## config.mk

```make
export PLATFORM = asap7
export DESIGN_NAME = serial_sub
export DESIGN_NICKNAME = d
export VERILOG_FILES = /design/src/rtl/serial_pkg.sv /design/src/rtl/sub_1bit.sv /design/src/rtl/serial_sub.sv
export SDC_FILE = /design/constraint.sdc
export NUM_CORES = 1
export LEC_CHECK = 0
export BUFFER_PORTS_ARGS = -buffer_cell BUFx2_ASAP7_75t_R
export CAP_MARGIN = 0
export CORE_MARGIN = 2.5
export CORE_UTILIZATION = 25
export CORNER = BC
export DETAILED_ROUTE_END_ITERATION = 8
export PLACE_DENSITY_LB_ADDON = 0.1
export SYNTH_ARGS = -nofsm -noshare
export SYNTH_HDL_FRONTEND = slang
export SYNTH_SLANG_ARGS = --single-unit
```

## constraint.sdc

```tcl
# times in ps, capacitances in fF
create_clock -name clock -period 196 [get_ports clock]
set_input_delay 29.4 -clock clock [delete_from_list [all_inputs] [get_ports clock]]
set_output_delay 29.4 -clock clock [all_outputs]
set_load 5 [all_outputs]
```

## src/rtl/serial_pkg.sv

```systemverilog
`default_nettype none
// ============================================================================
// Module : serial_pkg
// Brief  : Shared state encoding and default width for the bit-serial subtractor.
// Rev    : 1.0
// ============================================================================
package serial_pkg;

  localparam int DEFAULT_WIDTH = 8;

  typedef logic [1:0] state_t;

  localparam state_t IDLE = 2'd0;
  localparam state_t RUN  = 2'd1;
  localparam state_t DONE = 2'd2;

endpackage : serial_pkg
`default_nettype wire

```

## src/rtl/sub_1bit.sv

```systemverilog
`default_nettype none
// ============================================================================
// Module : sub_1bit
// Brief  : Combinational 1-bit full subtractor (a - b - bin).
// Rev    : 1.0
// ============================================================================
module sub_1bit (
  input  logic a,
  input  logic b,
  input  logic bin,
  output logic d,
  output logic bout
);

  assign d    = a ^ b ^ bin;
  assign bout = (~a & b) | (~(a ^ b) & bin);

endmodule : sub_1bit
`default_nettype wire

```

## src/rtl/serial_sub.sv

```systemverilog
`default_nettype none
// ============================================================================
// Module : serial_sub
// Brief  : Bit-serial LSB-first subtractor with valid/ready handshakes.
//          Optional signed overflow flag with SERIAL_SUB_OVERFLOW_EN.
// Rev    : 1.0
// ============================================================================
module serial_sub
  import serial_pkg::*;
#(
  parameter int WIDTH = DEFAULT_WIDTH
) (
  input  logic             clock,
  input  logic             reset_n,
  input  logic             in_valid,
  output logic             in_ready,
  input  logic [WIDTH-1:0] a,
  input  logic [WIDTH-1:0] b,
  input  logic             bin,
  output logic             out_valid,
  input  logic             out_ready,
  output logic [WIDTH-1:0] diff,
  output logic             bout
`ifdef SERIAL_SUB_OVERFLOW_EN
  ,
  output logic             overflow
`endif
);

  localparam int             CW     = $clog2(WIDTH + 1);
  localparam logic [CW-1:0]  c_LAST = CW'(WIDTH);

  state_t           r_state;
  logic [WIDTH-1:0] r_a;
  logic [WIDTH-1:0] r_b;
  logic [WIDTH-1:0] r_sh;
  logic [WIDTH-1:0] r_diff;
  logic             r_br;
  logic             r_bout;
  logic [CW-1:0]    r_cnt;

  logic             w_d;
  logic             w_bo;
  logic [WIDTH-1:0] w_sh_next;

  sub_1bit u_sub_1bit (
    .a    (r_a[0]),
    .b    (r_b[0]),
    .bin  (r_br),
    .d    (w_d),
    .bout (w_bo)
  );

  // New bit enters at the MSB so the word is LSB-aligned after WIDTH steps.
  generate
    if (WIDTH == 1) begin : g_sh_w1
      assign w_sh_next = w_d;
    end else begin : g_sh_wn
      assign w_sh_next = {w_d, r_sh[WIDTH-1:1]};
    end
  endgenerate

  assign in_ready  = (r_state == IDLE);
  assign out_valid = (r_state == DONE);
  assign diff      = r_diff;
  assign bout      = r_bout;

  always_ff @(posedge clock or negedge reset_n) begin
    if (!reset_n) begin
      r_state <= IDLE;
      r_a     <= '0;
      r_b     <= '0;
      r_sh    <= '0;
      r_diff  <= '0;
      r_br    <= 1'b0;
      r_bout  <= 1'b0;
      r_cnt   <= '0;
    end else begin
      case (r_state)
        IDLE: begin
          if (in_valid) begin
            r_a     <= a;
            r_b     <= b;
            r_br    <= bin;
            r_cnt   <= '0;
            r_state <= RUN;
          end
        end
        RUN: begin
          // One extra RUN cycle after the last bit publishes the result.
          if (r_cnt == c_LAST) begin
            r_diff  <= r_sh;
            r_bout  <= r_br;
            r_state <= DONE;
          end else begin
            r_sh  <= w_sh_next;
            r_br  <= w_bo;
            r_a   <= r_a >> 1;
            r_b   <= r_b >> 1;
            r_cnt <= r_cnt + CW'(1);
          end
        end
        DONE: begin
          if (out_ready) begin
            r_state <= IDLE;
          end
        end
        default: r_state <= IDLE;
      endcase
    end
  end

`ifdef SERIAL_SUB_OVERFLOW_EN
  logic r_sa;
  logic r_sb;
  logic r_ovf;

  always_ff @(posedge clock or negedge reset_n) begin
    if (!reset_n) begin
      r_sa  <= 1'b0;
      r_sb  <= 1'b0;
      r_ovf <= 1'b0;
    end else begin
      if (r_state == IDLE && in_valid) begin
        r_sa <= a[WIDTH-1];
        r_sb <= b[WIDTH-1];
      end
      if (r_state == RUN && r_cnt == c_LAST) begin
        r_ovf <= (r_sa != r_sb) && (r_sh[WIDTH-1] != r_sa);
      end
    end
  end

  assign overflow = r_ovf;
`endif

endmodule : serial_sub
`default_nettype wire

```

After elaboration in Yosys (flattened, before gate mapping). Cells that the tools add are included.

Add/subtract/negate cells: 1. Equality and inequality tests: 7. Mux-type cells: 16. Bitwise gates (word level): 8. Reductions and logical operators: 6.

Operators with widths (count): 8-bit 2-to-1 mux (4); 8-bit one-hot mux with 2 select lines (2); 4-bit 2-to-1 mux (2); 4-bit one-hot mux with 2 select lines (1); 2-bit 2-to-1 mux (3); 2-bit != test (second input constant) (3); 2-bit one-hot mux with 3 select lines (1); 3-bit AND reduction (2); 4-bit by 1-bit adder with 4-bit output (second input constant) (1); 4-bit == test (second input constant) (1); 2-bit AND reduction (2); 1-bit NOT (3); 1-bit bitwise AND (2); 2-bit by 1-bit == test with 1-bit output (second input constant) (1); 2-bit == test (second input constant) (1); 2-bit zero test (1); 1-bit 2-to-1 mux (2); 2-bit by 1-bit != test with 1-bit output (second input constant) (1); 1-bit one-hot mux with 2 select lines (1); 2-bit nonzero test (1); 1-bit bitwise XOR (2); 1-bit OR (1).

Flip-flop bits (word level): 40. Bits of input ports: 21. Output and inout port bits: 11. Logic and storage cells: 46.

Depth between registers and ports, before layout.
Depth after elaboration: 6. Depth in mapped cells: 6. Mapped depth without buffers: 4.

By module. From an unflattened synthesis, not the netlist that was laid out.

Cell total of the unflattened synthesis: 215. Area total of the unflattened synthesis: 31.726 um^2.

Modules (own cells, without submodules): serial_sub (times used 1, cells each 212, area each 31.376 um^2); sub_1bit (times used 1, cells each 3, area each 0.350 um^2).

Least setup slack after synthesis. Ideal clock, no wire load.

Path kind: register to register. From: reg r_cnt[2]. To: reg r_bout (netlist: bout). Setup time: 14.7 ps. Data arrival time: 156.1 ps. Data required time: 181.3 ps. Slack: 25.2 ps. Stages on the path, launching flop included: 5. Buffers on the path: 1. Period minus slack after synthesis: 170.8 ps. Cells stage by stage: DFFASRHQNx1 -> AND2x2 -> AND5x2 -> BUFx2 -> OA21x2.

Cells in the longest elaborated chain, start to end: 2.

RTL lines: from (decl) (RTL line serial_sub.sv:40) `logic [CW-1:0] r_cnt;`; from (signal assigned) (RTL line serial_sub.sv:100) `r_cnt <= r_cnt + CW'(1);`; 4-bit == test (RTL line serial_sub.sv:91) `if (r_cnt == c_LAST) begin`; 2-bit AND reduction (no source line); to (signal assigned) (RTL line serial_sub.sv:93) `r_bout <= r_br;`; to (decl) (RTL line serial_sub.sv:39) `logic r_bout;`.

No other way between the ends. A chain may end at the register's enable or synchronous reset.

Final worst setup path.
From: reg r_state[0]. To: out in_ready.

Cells in the longest elaborated chain, start to end: 1.

RTL lines: from (decl) (RTL line serial_sub.sv:33) `state_t r_state;`; from (signal assigned) (RTL line serial_sub.sv:70) `r_state <= IDLE;`; from (signal assigned) (RTL line serial_sub.sv:86) `r_state <= RUN;`; from (signal assigned) (RTL line serial_sub.sv:94) `r_state <= DONE;`; 2-bit zero test (RTL line serial_sub.sv:63) `assign in_ready = (r_state == IDLE);`; to (decl) (RTL line serial_sub.sv:16) `output logic in_ready,`.

No other way between the ends.

==> flow_summary_export.csv <==
group,metric,value,unit
power,ir_drop,11800,uV
yosys,synth_cell_types,29,
route,ant_nets,0,
setup_path,crit_start,"r_state[0]$_DFFE_PN0P_",
power,p_leak,17.2,nW
placed_design,gp_congestion,0.496,
setup_path,start_kind,"flip-flop",
setup_path,crit_top_cell,"BUFx3",
layout,finalNetCount,303,
die,io_pins,32,
route,drtPass1Iterations,3,
clocking,clk_latency,43,ps
placed_design,hpwl,467,microns
setup_path,crit_buf_inv,2,
yosys,synthesis.area,30.4,sq um
clocking,root_buffer,"BUFx4",
placed_design,io_buffer_count,31,
sta,final_hold_viol_count,0,
layout,num_antenna_cells,0,
setup_path,cp_slowest_stage_delay,44,ps
yosys,ys_ff_latch,40,
yosys,synthTopCellsByArea,"DFFASRHQNx1 50%, AOI211x1 8.0%, OA21x2 6.4%",
setup_path,path_cells,"BUFx3 > AND2x4 > BUFx3",
layout,area_growth,23.8,%
clocking,clock_path_buffers,2,
setup_path,cpLargestDelayFamily,"flip-flops",
sta,fmax,5.32,GHz
die,rows,40,
global_route,gr-usage-all-layers,3.14,%
die,dieArea,257,sq um
run,cap_viol_max_count,0,
sta,tns,0,ps
route,routedWlPerCell,1.83,microns
power,pwr_density_cell,45700,nW/um^2
sta,maxSlewHeadroom,56.9,%
power,power,0.00172,W
die,die_w,16.0,microns
route,drt_wl_total,663,microns
hold_path,min_path_type,"input pin to flip-flop",
yosys,yosys_warnings,1,
setup_path,crit_arrival,159,ps
die,die_h,16.0,microns
die,start_util,25.7,%
yosys,yosysMostFrequentCell,"DFFASRHQNx1",
clocking,cts_hold_buf,0,
setup_path,cp.required,167,ps
route,drt_iter0_drc,54,
route,vias,2094,
layout,drive_gt1_share,33.3,%
sta,drv_slew,0,
clocking,cts_tree,"built",
sta,worstMarginPinSlew,138,ps
yosys,yosysSeqAreaShare,49.8,%
sta,rsz0062_at_grt,"false",
setup_path,slowest_stage,"DFFASRHQNx1",
clocking,numCtsBuffers,5,
clocking,cts_sinks,40,
route,drt-vias-per-instance,5.78,
global_route,grt.overflow.total,0,
placed_design,placed_cell_area,36.7,sq um
status,status,"finished clean",
layout,finalInstanceArea,37.7,sq um
yosys,synth_top_area_cell,"DFFASRHQNx1",
sta,skew,2.45,ps
sta,setup_viol,0,
clocking,cts_max_level,2,
route,drc,0,
yosys,syn_area_per_cell,0.151,sq um
setup_path,critical_path_class,"flip-flop to output port",
yosys,synth_commonest_cells,"40 x DFFASRHQNx1, 36 x INVx1, 19 x OA21x2",
yosys,synth_top_area_share,49.8,%
yosys,synthArstFlopShare,100,%
global_route,grt_max_degree,41,
setup_path,crit_path_end_kind,"output port",
hold_path,hold_start,"out_ready",
sta,layout_min_cycle_time,188,ps
setup_path,r2r-start,"r_cnt[2]$_DFFE_PN0P_",
global_route,grt_pass1_wl,1040,microns
yosys,synth_flop_cell,"DFFASRHQNx1",
clocking,clkTransAtPathRegs,19,ps
yosys,syn-instance-count,202,
die,coreArea,118,sq um
setup_path,crit_path_max_fanout,16,
global_route,grt_pass1_vias,1931,
sta,min_period_over_period,96.0,%
flip-flops by register name, summed over array words and instances, names as in the netlist:
register,flops
r_br,1
r_state,2
diff,8
bout,1
r_cnt,4
r_sh,8
r_a,8
r_b,8
worst reg2reg max path, stage delays in order, from the launching register on:
cell and delay (ps):
DFFASRHQNx1 60, AND2x2 24, AND5x2 32, BUFx6f 23, OA21x2 22, AOI211x1 10
kinds of logic (layout without fill, tap and decap cells):
group / Yosys count / count (layout) / share of synthesized area, %
AOI/OAI and AO/OA: 60 / 60 / 24.6
adders and majority gates: 1 / 1 / 0.671
buffers and inverters: 51 / 92 / 9.73
DFF: 40 / 40 / 49.8
other: 1 / 40 / 0.144
and+or+nand+nor: 49 / 49 / 15.0
path summary, 6_finish.rpt:
kind | to | slack (ps) | cells after the start
min in group asynchronous | bout$_DFFE_PN0P_ | 10 | 1
min | r_state[1]$_DFFE_PN0P_ | 2 | 3
max in group asynchronous | r_b[5]$_DFFE_PN0P_ | 160 | 1
max reg2reg | r_a[1]$_DFFE_PN0P_ | 11 | 5
min reg2reg | r_b[0]$_DFFE_PN0P_ | 41 | 1
max | in_ready | 8 | 3
placed cells by master (no fill, tap or decap):
cell type	n
INVx4	1
OAI22x1	1
AO32x1	8
AOI221x1	1
OR4x1	1
AO33x2	2
AND5x1	1
BUFx6f	1
AO21x1	8
AND4x1	1
AOI211x1	14
OR3x1	1
OR4x2	1
TIEHIx1	40
OA21x2	19
BUFx4	5
INVx5	1
INVx2	1
FAx1	1
AOI21x1	7
DFFASRHQNx1	40
AND2x4	1
OR2x2	2
AND5x2	1
NOR2x1	2
INVx1	36
BUFx3	14
NAND2x1	10
INVx3	3
AND3x1	16
BUFx2	30
AND2x2	12
power breakdown:
part / switching (W) / total (W) / internal [W]
Clock: 0.000112 / 0.000181 / 0.0000695
Combinational: 0.000469 / 0.000885 / 0.000415
Sequential: 0.000121 / 0.000655 / 0.000534
Total: 0.000702 / 0.00172 / 0.00102
per-stage QoR:
stage	hold slack [ps]	cells	worst slack, ps	util, %
4_1_cts	0.643	360	1.51	31.7
2_1_floorplan	12.5	241	25.2	-
3_5_place_dp	42.2	352	14.8	31.0
6_report	2.00	362	7.93	31.8
3_3_place_gp	41.7	352	16.6	31.0
5_1_grt	0.418	362	1.37	31.8
final cells by class:
| type | count | area [sq um] |
|---|---|---|
| clock buffers | 5 | 0.510 |
| clock inverters | 3 | 0.219 |
| fillers | 601 | 80.7 |
| inverters | 39 | 1.82 |
| multi-input cells | 110 | 12.3 |
| flip-flops and latches | 40 | 15.2 |
| well taps | 80 | 2.33 |
| tie cells | 40 | 1.75 |
| repair buffers | 45 | 3.56 |
metal layers:
layer,track usage (%),part of all wire (%),wire (microns)
M6,0,0,0
M5,1.18,4.1,27
M7,0,0,0
M2,7.06,44,289
M3,5.67,46,303
M4,1.49,6.3,42
repair_timing:
item                                    CTS  global route
gates resized for setup                   1             1
setup buffers                             0             2
endpoints found under the setup margin    1             2
Note: power is estimated with default switching activity, not from simulation.
